[config.mk]
export PLATFORM = ihp-sg13g2
export DESIGN_NAME = operand_demux
export DESIGN_NICKNAME = d
export VERILOG_FILES = /design/src/rtl/operand_pkg.sv /design/src/rtl/demux_lane_reg.sv /design/src/rtl/operand_demux.sv
export SDC_FILE = /design/constraint.sdc
export NUM_CORES = 1
export LEC_CHECK = 0
export BUFFER_PORTS_ARGS = -buffer_cell sg13g2_buf_4
export CAP_MARGIN = 20
export CORE_AREA = 20 20 83 86
export DETAILED_ROUTE_END_ITERATION = 8
export DIE_AREA = 0 0 103 106
export PLACE_DENSITY = 0.71
export REMOVE_ABC_BUFFERS = 1
export SLEW_MARGIN = 40
export SYNTH_ARGS = -nofsm -noshare
export SYNTH_HDL_FRONTEND = slang
export SYNTH_SLANG_ARGS = --single-unit
[constraint.sdc]
create_clock -name clk -period 1 [get_ports clk]
set_clock_uncertainty 0.15 [all_clocks]
set_input_delay 0.15 -clock clk [delete_from_list [all_inputs] [get_ports clk]]
set_output_delay 0.15 -clock clk [all_outputs]
set_load 0.03 [all_outputs]
[src/rtl/operand_pkg.sv]
// Shared operand-path definitions used by the mux side, this demux and the
// Vedic multiplier core.
package operand_pkg;

  // Default operand word width of the 8x8 Vedic core.
  localparam int OPERAND_WIDTH = 8;

  // Default number of demux lanes (A and B).
  localparam int DEMUX_LANES = 2;

  // FILL: collecting words; FULL: a complete set is held for the consumer.
  typedef enum logic {
    FILL = 1'b0,
    FULL = 1'b1
  } demux_state_e;

  // Width of a lane index; never below one bit so two lanes still get a
  // usable counter.
  function automatic int lane_idx_width(input int lanes);
    return (lanes <= 2) ? 1 : $clog2(lanes);
  endfunction

endpackage

[src/rtl/demux_lane_reg.sv]
// One operand lane: a WIDTH-bit holding register with synchronous clear and
// load enable. The demux instantiates one of these per output lane.
module demux_lane_reg #(
  parameter int WIDTH = 8
) (
  input  logic             clk,
  input  logic             rst,
  input  logic             load,
  input  logic [WIDTH-1:0] d,
  output logic [WIDTH-1:0] q
);

  logic [WIDTH-1:0] data_q;
  logic [WIDTH-1:0] data_d;

  // Capture the shared bus word only when this lane is selected.
  always_comb begin
    data_d = data_q;
    if (load) begin
      data_d = d;
    end
  end

  // Lane storage; cleared to zero so out_data reads zero after reset.
  always_ff @(posedge clk) begin
    if (rst) begin
      data_q <= '0;
    end else begin
      data_q <= data_d;
    end
  end

  assign q = data_q;

endmodule

[src/rtl/operand_demux.sv]
// Time-division 1:LANES operand demultiplexer. Words arriving one at a time
// on the shared bus are steered into lane registers; once every lane holds a
// word of the current set, the set is offered to the multiplier through a
// valid/ready handshake.
module operand_demux
  import operand_pkg::*;
#(
  parameter int WIDTH = OPERAND_WIDTH,
  parameter int LANES = DEMUX_LANES
) (
  input  logic                              clk,
  input  logic                              rst,
  input  logic [WIDTH-1:0]                  in_data,
  input  logic                              in_valid,
  input  logic                              in_first,
  output logic                              in_ready,
  output logic [LANES*WIDTH-1:0]            out_data,
  output logic                              out_valid,
  input  logic                              out_ready,
  output logic                              frame_err,
  output logic [lane_idx_width(LANES)-1:0]  lane_idx
);

  localparam int IDX_W = lane_idx_width(LANES);
  localparam logic [IDX_W-1:0] LAST_IDX = IDX_W'(LANES - 1);
  localparam logic [IDX_W-1:0] ONE_IDX  = IDX_W'(1);

  demux_state_e     state_q;
  demux_state_e     state_d;
  logic [IDX_W-1:0] lane_idx_q;
  logic [IDX_W-1:0] lane_idx_d;
  logic             frame_err_q;
  logic             frame_err_d;

  logic             in_fire;
  logic             out_fire;
  logic             resync;
  logic [IDX_W-1:0] wr_idx;
  logic [LANES-1:0] lane_load;

  // Handshake decode. in_ready only follows out_ready while a set is held,
  // which is what lets a new lane-0 word enter in the same cycle the held
  // set leaves.
  always_comb begin
    out_valid = (state_q == FULL);
    in_ready  = (state_q == FILL) ? 1'b1 : out_ready;
    in_fire   = in_valid & in_ready;
    out_fire  = out_valid & out_ready;
    // A first-word marker in the middle of a set restarts framing at lane 0.
    resync    = (state_q == FILL) & in_first & (lane_idx_q != '0);
    // Resync and the simultaneous-fire case both write lane 0.
    wr_idx    = (resync || (state_q == FULL)) ? '0 : lane_idx_q;
  end

  // Next-state, lane counter and sticky framing-error logic.
  always_comb begin
    state_d     = state_q;
    lane_idx_d  = lane_idx_q;
    frame_err_d = frame_err_q;
    case (state_q)
      FILL: begin
        if (in_fire) begin
          if (resync) begin
            lane_idx_d  = ONE_IDX;
            frame_err_d = 1'b1;
          end else if (lane_idx_q == LAST_IDX) begin
            lane_idx_d = '0;
            state_d    = FULL;
          end else begin
            lane_idx_d = lane_idx_q + ONE_IDX;
          end
        end
      end
      FULL: begin
        if (out_fire) begin
          state_d    = FILL;
          lane_idx_d = in_fire ? ONE_IDX : '0;
        end
      end
      default: begin
        state_d    = FILL;
        lane_idx_d = '0;
      end
    endcase
  end

  // Control registers.
  always_ff @(posedge clk) begin
    if (rst) begin
      state_q     <= FILL;
      lane_idx_q  <= '0;
      frame_err_q <= 1'b0;
    end else begin
      state_q     <= state_d;
      lane_idx_q  <= lane_idx_d;
      frame_err_q <= frame_err_d;
    end
  end

  // One lane register per output lane, each loaded when the write index
  // selects it.
  for (genvar gi = 0; gi < LANES; gi++) begin : g_lane
    assign lane_load[gi] = in_fire & (wr_idx == IDX_W'(gi));

    demux_lane_reg #(
      .WIDTH(WIDTH)
    ) u_lane (
      .clk  (clk),
      .rst  (rst),
      .load (lane_load[gi]),
      .d    (in_data),
      .q    (out_data[gi*WIDTH +: WIDTH])
    );
  end

  assign frame_err = frame_err_q;
  assign lane_idx  = lane_idx_q;

endmodule

==> qor.yml, run 1 <==
run_status:
  status: "finished, violations left"
  violations: "negative setup slack"
place:
  hpwlAfterDp_um: 2505
  portBuffers: 32
  gp_congestion: 0.5527
  dp_slack_ps: -17.32
layout:
  antennaDiodeCount: 0
  layout.nets: 161
  areaGrowthSynthToFinish_pct: 47.18
  drive_gt1_share_pct: 35.37
timing:
  hold_viol_final: 0
  worst_pin_slew_ps: 154.9
  min_period_over_period_pct: 102.3
  setup_viol: 12
  worst_hold_slack_ps: 35.35
  fin_crit_ps: 1023
  clock.fmax_mhz: 977.4
  relSlewSlack_pct: 93.82
  drv_fanout: 0
  rsz0062_at_grt: "yes"
  slew_viol_final: 0
  setup_ws_ps: -23.08
floorplanning:
  die_y_um: 106
  num_rows: 16
  start_util_pct: 43.51
  io_pins: 33
  die_area_mm2: 0.01092
  taps: 0
  core_area_mm2: 0.003774
  die_w_um: 103
grt:
  grt_usage_pct: 4.393
  grt_pass1_vias: 790
  overflow: 0
  grt_pass1_wl_um: 5090
  grt_max_degree: 9
  antenna_found_initial: 0
clock_network:
  clock_latency_ps: 190
  clockBufferDepth: 2
  cts_tree: "done"
  cts-root-buf: "buf_2"
  cts_sinks: 19
  ctsHtreeMaxLevel: 2
  clk_transition_reported_paths_ps: 60
  cts-hold-fix-buffers: 0
  cts-buffers-inserted: 5
synthesis:
  yosys.area.top_type: "dfrbpq_1"
  synth_most_common_cell: "nor2b_1"
  syn-instance-count: 80
  synthTopCellsByCount: "nor2b_1, dfrbpq_1, mux2_1, a21oi_1, inv_1"
  synthesis.area_mm2: 0.001642
  synth.area.top_cells: "dfrbpq_1, mux2_1, nor2b_1"
  ys.flop_type: "dfrbpq_1"
  synth.top_cell.area_share_pct: 56.69
  syn_area_per_cell_um2: 20.53
  synth_seq_cells: 19
  yosys_warnings: 1
  ys_seq_area_share_pct: 56.69
  yosysUniqueCellTypes: 18
worst_setup_path:
  crit_buf_inv: 1
  crit_cells: 4
  end_kind: "flip-flop"
  critPathTopFamily: "flip-flops"
  arrival_ps: 950
  ff2ff_setup_slack_ps: -20
  endpoint: "g_lane[0].u_lane.q[2]$_SDFFE_PP0P_"
  critical_path_class: "reg -> reg"
  crit-reg2reg-launch: "lane_idx$_SDFFE_PP0P_"
  path_cells: "nor2b_1 > a221oi_1 > buf_2 > mux2_1"
  cp_data_required_time_ps: 920
  crit_path_top_delay_cell: "dfrbpq_2"
  crit_path_start: "lane_idx$_SDFFE_PP0P_"
  path_max_fanout: 4
  slowest_delay_ps: 210
  r2r-end: "g_lane[0].u_lane.q[2]$_SDFFE_PP0P_"
  ff2ff_path_depth: 4
  critPathLaunchType: "flip-flop"
routing:
  drt-initial-drc-count: 25
  firstDrtPassIters: 2
  wl_per_cell_um: 21.84
  drt-total-wl_um: 3211
  via_count: 681
  viasPerCell: 4.633
  drtAntennaViolNets: 0
  drc: 0
worst_hold_path:
  min-delay-path-class: "in -> reg"
pwr:
  vdd_drop_max_mv: 3.323
  power_density_mw_per_mm2: 647.6
  leakagePower_nw: 101.6
run:
  drv_cap: 0
cell usage in the layout, fill, tap and decap left out:
cell       n
a21oi_1    2
a21oi_2    1
a221oi_1   1
and3_1     1
buf_1      9
buf_2     10
buf_4     31
buf_8      2
dfrbpq_1  17
dfrbpq_2   2
inv_1      4
inv_2      1
mux2_1    16
nand2b_2   2
nand3b_1   1
nor2_2     1
nor2b_1   25
nor4_2     1
or2_2      1
tiehi     19
area by class of cell:
cell class	instances	area, um^2
Clock buffer	5	45.36
Clock inverter	1	5.443
Fill cell	190	1357
Inverter	4	23.59
Multi-Input combinational cell	52	662.3
Sequential cell	19	934.4
Tie cell	19	137.9
Timing Repair Buffer	47	607.8
power breakdown:
| group | switching (mW) | internal (mW) |
|---|---|---|
| combinational | 0.0967 | 0.123 |
| sequential | 0.0129 | 1.07 |
| clock | 0.162 | 0.102 |
cell families (layout without fill, tap and decap cells):
logic type             count (synthesis)  in the layout  share of synthesized area [%]
other                                  1             19                         0.4420
DFF                                   19             19                          56.69
and+or+nand+nor                       32             32                          18.78
buffers and inverters                  8             57                          3.867
AOI/OAI and AO/OA                      4              4                          2.541
muxes                                 16             16                          17.68
state kept, by name (all words and copies together) (netlist names):
register	count
out_valid	1
g_lane.u_lane.q	16
frame_err	1
lane_idx	1
tightest hold or removal path: stages:
cell and delay, ps:
buf_4 60, a21oi_1 90, nor4_2 50
worst min path at each step:
stage,startpoint,endpoint,depth (start not counted)
2_1_floorplan,rst,frame_err$_SDFFE_PP0P_,1
3_3_place_gp,frame_err$_SDFFE_PP0P_,frame_err$_SDFFE_PP0P_,2
3_5_place_dp,frame_err$_SDFFE_PP0P_,frame_err$_SDFFE_PP0P_,2
4_1_cts,in_valid,lane_idx$_SDFFE_PP0P_,3
5_1_grt,in_valid,lane_idx$_SDFFE_PP0P_,3
6_report,in_valid,lane_idx$_SDFFE_PP0P_,3
metal layers:
| metal | routed length [um] | GRT usage (%) |
|---|---|---|
| Metal2 | 1927 | 12.00 |
| Metal3 | 1207 | 6.419 |
| Metal4 | 76 | 0 |
| Metal5 | 0 | 0 |
what timing repair did:
item | CTS | global route
setup buffers | 3 | 2
pin swaps | 1 | 2
setup endpoints to repair | 17 | 18
gates resized for setup | 1 | 6
stage by stage:
step | std cells | util [%] | setup TNS (ps) | area (um^2) | total power, mW
after floorplan | 94 | - | -2703 | 1733 | 1.204
after global routing | 147 | 64.04 | -804.0 | 2417 | 1.627
after CTS | 145 | 62.31 | -102.5 | 2351 | 1.568
after global placement | 136 | 60.34 | -37.94 | 2277 | 1.305
after detailed placement | 136 | 60.34 | -58.25 | 2277 | 1.306
final | 147 | 64.04 | -171.0 | 2417 | 1.565
Note: power is estimated with default switching activity, not from simulation.
==> run 2: changes to the inputs <==
PLACE_DENSITY = 0.77   (was 0.71)
==> qor.yml, run 2 (synthesized netlist as in run 1, its figures left out) <==
run_status:
  status: "finished, violations left"
  violations: "negative setup slack"
timing:
  clock.fmax_mhz: 968.5
  rsz0062_at_grt: "yes"
  setup_ws_ps: -32.56
  fin_crit_ps: 1033
  setup_viol: 13
  slew_viol_final: 0
  worst_pin_slew_ps: 167.6
  worst_hold_slack_ps: 66.07
  relSlewSlack_pct: 93.32
  hold_viol_final: 0
  min_period_over_period_pct: 103.3
  drv_fanout: 0
routing:
  viasPerCell: 4.658
  wl_metal3_um: 1222
  drt-total-wl_um: 3350
  drc: 0
  via_count: 694
  drtAntennaViolNets: 0
  firstDrtPassIters: 4
  drt-initial-drc-count: 15
  wl_metal4_um: 14
  wl_metal2_um: 2114
  wl_per_cell_um: 22.48
worst_setup_path:
  crit_path_top_delay_cell: "dfrbpq_2"
  arrival_ps: 960
  cp_data_required_time_ps: 930
  end_kind: "flip-flop"
  path_max_fanout: 5
  slowest_delay_ps: 210
  crit_buf_inv: 0
  critPathLaunchType: "flip-flop"
  critical_path_class: "reg -> reg"
  critPathTopFamily: "simple AND/OR/NAND/NOR gates"
  path_cells: "nand3b_1 > nor2_2 > mux2_1"
layout:
  layout.nets: 163
  antennaDiodeCount: 0
  mostFrequentLayoutCell: "buf_4"
  drive_gt1_share_pct: 33.56
  largest_register_ffs: 16
  final_cell_mix: "buf_4, nor2b_1, tiehi, dfrbpq_1, mux2_1"
  areaGrowthSynthToFinish_pct: 46.19
  final_cells: 149
  final_util_pct: 63.61
  final_area_mm2: 0.002400
place:
  dp_slack_ps: -10.11
  hpwlAfterDp_um: 2661
  placed_area_mm2: 0.002292
  portBuffers: 32
  gp_congestion: 0.5242
  placed_cells: 138
clock_network:
  clk_transition_reported_paths_ps: 60
  ctsHtreeMaxLevel: 2
  clock_latency_ps: 190
  cts_tree: "done"
  cts-buffers-inserted: 5
  cts_sinks: 19
  clockBufferDepth: 2
  cts-root-buf: "buf_2"
grt:
  grt_pass1_vias: 777
  grt_max_degree: 9
  grt_pass1_wl_um: 5097
  overflow: 0
  grt_usage_pct: 4.441
  antenna_found_initial: 0
pwr:
  leakagePower_nw: 101.4
  vdd_drop_max_mv: 2.638
  power_density_mw_per_mm2: 652.4
floorplanning:
  io_pins: 33
  die_y_um: 106
  taps: 0
  start_util_pct: 43.51
  num_rows: 16
  die_w_um: 103
  die_area_mm2: 0.01092
  core_area_mm2: 0.003774
worst_hold_path:
  min-delay-path-class: "in -> reg"
run:
  drv_cap: 0
==> run 2: per-layer routing <==
metal	global-route usage [%]	part of all wire (%)	vias up
Metal5	0	0	-
Metal4	0	0.42	0
Metal3	5.991	36	6
Metal2	12.83	63	293
Metal1	-	-	395
==> run 2: worst reg2reg max path: stages, from the launching register on <==
cell and delay (ps):
dfrbpq_2 210, nand3b_1 170, nor2_2 190, mux2_1 200
==> run 2: timing repair <==
| action | in CTS | in global routing |
|---|---|---|
| setup buffers | 3 | 1 |
| hold buffers | 0 | 1 |
| gates resized for setup | 2 | 3 |
| endpoints found under the hold margin | 0 | 1 |
| endpoints found under the setup margin | 16 | 18 |
| pin swaps | 1 | 2 |
==> run 2: path summary, 6_finish.rpt <==
check | startpoint | to | slack (ps) | depth (start not counted)
setup / recovery | out_valid$_SDFF_PP0_ | g_lane[1].u_lane.q[0]$_SDFFE_PP0P_ | -30 | 3
hold / removal | rst | g_lane[1].u_lane.q[4]$_SDFFE_PP0P_ | 70 | 3
setup reg to reg | out_valid$_SDFF_PP0_ | g_lane[1].u_lane.q[0]$_SDFFE_PP0P_ | -30 | 3
hold reg to reg | frame_err$_SDFFE_PP0P_ | frame_err$_SDFFE_PP0P_ | 160 | 2
==> run 2: where the power goes <==
| group | internal, mW | switching, mW | total, mW |
|---|---|---|---|
| registers | 1.07 | 0.0133 | 1.08 |
| clock network | 0.103 | 0.163 | 0.266 |
| logic | 0.121 | 0.0980 | 0.219 |
==> run 2: through the flow <==
| stage | total power [mW] | TNS, ps |
|---|---|---|
| after CTS | 1.572 | -101.5 |
| after detailed placement | 1.310 | -34.66 |
| final | 1.566 | -301.5 |
| after floorplan | 1.204 | -2703 |
| after global routing | 1.616 | -1163 |
| after global placement | 1.307 | -26.26 |
==> run 2: area by class of cell <==
cell class                      count  area, um^2
Fill cell                         198        1374
Clock inverter                      1       5.443
Sequential cell                    19       934.4
Tie cell                           19       137.9
Timing Repair Buffer               49       607.8
Inverter                            4       23.59
Multi-Input combinational cell     52       645.9
Clock buffer                        5       45.36
==> run 3: changes to the inputs <==
CORE_AREA = not set   (was 20 20 83 86)
CORE_MARGIN = 20   (was not set)
CORE_UTILIZATION = 35   (was not set)
DIE_AREA = not set   (was 0 0 103 106)
PLACE_DENSITY = 0.67   (was 0.77)
==> qor.yml, run 3 (synthesized netlist as in run 1, its figures left out) <==
layout:
  layout.nets: 160
  areaGrowthSynthToFinish_pct: 45.64
  largest_register_ffs: 16
  mostFrequentLayoutCell: "buf_4"
  final_util_pct: 54.60
  antennaDiodeCount: 0
  final_cell_mix: "buf_4, nor2b_1, tiehi, dfrbpq_1, mux2_1"
  drive_gt1_share_pct: 34.25
place:
  gp_congestion: 0.5163
  portBuffers: 32
  hpwlAfterDp_um: 2521
floorplanning:
  die_w_um: 108.5
  die_area_mm2: 0.01177
  start_util_pct: 37.49
  core_area_mm2: 0.004380
  num_rows: 17
  io_pins: 33
  die_y_um: 108.5
  taps: 0
pwr:
  leakagePower_nw: 138.8
  sequentialPowerShare_pct: 69.4
  p_sw_share_pct: 17.11
  vdd_drop_max_mv: 3.060
  power.switching_mw: 0.2663
  combPwrFrac_pct: 13.8
  power_density_mw_per_mm2: 650.9
  power.total_mw: 1.556
  p_int_mw: 1.290
  clkPwrFrac_pct: 16.7
run_status:
  violations: "negative setup slack"
  status: "finished, violations left"
clock_network:
  cts_tree: "done"
  cts-buffers-inserted: 5
  cts-root-buf: "buf_2"
  clk_transition_reported_paths_ps: 60
  clock_latency_ps: 190
  ctsHtreeMaxLevel: 2
  clockBufferDepth: 2
  cts-hold-fix-buffers: 0
  cts_sinks: 19
timing:
  worst_pin_slew_ps: 169.2
  rsz0062_at_grt: "yes"
  min_period_over_period_pct: 102.0
  relSlewSlack_pct: 93.25
  worst_hold_slack_ps: 33.81
  fin_crit_ps: 1020
  slew_viol_final: 0
  hold_viol_final: 0
  setup_viol: 8
  setup_ws_ps: -19.73
  drv_fanout: 0
  clock.fmax_mhz: 980.7
worst_setup_path:
  crit_path_top_delay_cell: "dfrbpq_2"
  ff2ff_path_depth: 4
  crit-reg2reg-launch: "lane_idx$_SDFFE_PP0P_"
  cp_data_required_time_ps: 920
  end_kind: "flip-flop"
  slowest_delay_ps: 200
  path_cells: "nor2b_1 > a221oi_1 > buf_2 > mux2_1"
  critPathTopFamily: "flip-flops"
  ff2ff_setup_slack_ps: -20
  path_max_fanout: 4
  arrival_ps: 940
  critPathLaunchType: "flip-flop"
  critical_path_class: "reg -> reg"
  r2r-end: "g_lane[0].u_lane.q[7]$_SDFFE_PP0P_"
  crit_buf_inv: 1
routing:
  drtAntennaViolNets: 0
  wl_metal2_um: 1901
  drt-initial-drc-count: 29
  drt-total-wl_um: 3078
  viasPerCell: 4.712
  firstDrtPassIters: 2
  wl_metal4_um: 0
  wl_per_cell_um: 21.08
  drc: 0
  wl_metal3_um: 1176
  via_count: 688
grt:
  antenna_found_initial: 0
  grt_usage_pct: 3.885
  overflow: 0
  grt_pass1_vias: 795
  grt_pass1_wl_um: 4975
  grt_max_degree: 9
worst_hold_path:
  min_from: "in_valid"
  min-delay-path-class: "in -> reg"
  min_path_cells: 3
  min_to: "lane_idx$_SDFFE_PP0P_"
run:
  drv_cap: 0
==> run 3: metal layers <==
metal	track usage (%)	share of wire, %
Metal5	0	0
Metal2	11.08	62
Metal3	5.257	38
Metal4	0	0
==> run 3: worst max-delay path by stage <==
stage,from,endpoint,slack (ps),cells past startpoint
finish,lane_idx$_SDFFE_PP0P_,g_lane[0].u_lane.q[7]$_SDFFE_PP0P_,-20,4
global route,lane_idx$_SDFFE_PP0P_,g_lane[0].u_lane.q[5]$_SDFFE_PP0P_,-80,4
CTS,lane_idx$_SDFFE_PP0P_,g_lane[0].u_lane.q[6]$_SDFFE_PP0P_,-30,4
detailed placement,in_first,g_lane[0].u_lane.q[6]$_SDFFE_PP0P_,-30,5
global placement,out_ready,g_lane[0].u_lane.q[6]$_SDFFE_PP0P_,-10,5
floorplan,lane_idx$_SDFFE_PP0P_,g_lane[0].u_lane.q[0]$_SDFFE_PP0P_,-330,3
==> run 3: power by group through the flow <==
stage	Clock, mW	Combinational [mW]	Sequential (mW)
5_1_grt	0.300	0.232	1.08
2_1_floorplan	0	0.0776	1.13
4_1_cts	0.270	0.215	1.08
3_3_place_gp	0	0.211	1.10
3_5_place_dp	0	0.212	1.10
6_report	0.261	0.215	1.08
==> run 3: worst register-to-register path: stages, from the launching register on <==
cell	delay (ps)
dfrbpq_2	200
nor2b_1	70
a221oi_1	170
buf_2	150
mux2_1	160
==> run 3: per-stage QoR <==
step                setup slack [ps]  TNS, ps  area, um^2  instances
floorplan                     -328.7    -2703        1733         94
global placement              -14.02   -59.94        2283        137
detailed placement            -29.38   -206.1        2283        137
CTS                           -32.14   -212.0        2359        146
global route                  -78.39   -936.9        2391        146
finish                        -19.73   -127.3        2391        146
==> run 3: cell type report <==
| cell class | count | area, um^2 |
|---|---|---|
| Sequential cell | 19 | 934.4 |
| Inverter | 4 | 23.59 |
| Timing Repair Buffer | 46 | 582.4 |
| Clock buffer | 5 | 45.36 |
| Tie cell | 19 | 137.9 |
| Fill cell | 257 | 1989 |
| Clock inverter | 1 | 5.443 |
| Multi-Input combinational cell | 52 | 662.3 |
==> run 3: repair_timing <==
item | in CTS | in global routing
setup endpoints to repair | 17 | 19
setup buffers | 3 | 0
gates resized for setup | 2 | 5
gates cloned | 0 | 0
pin swaps | 1 | 1
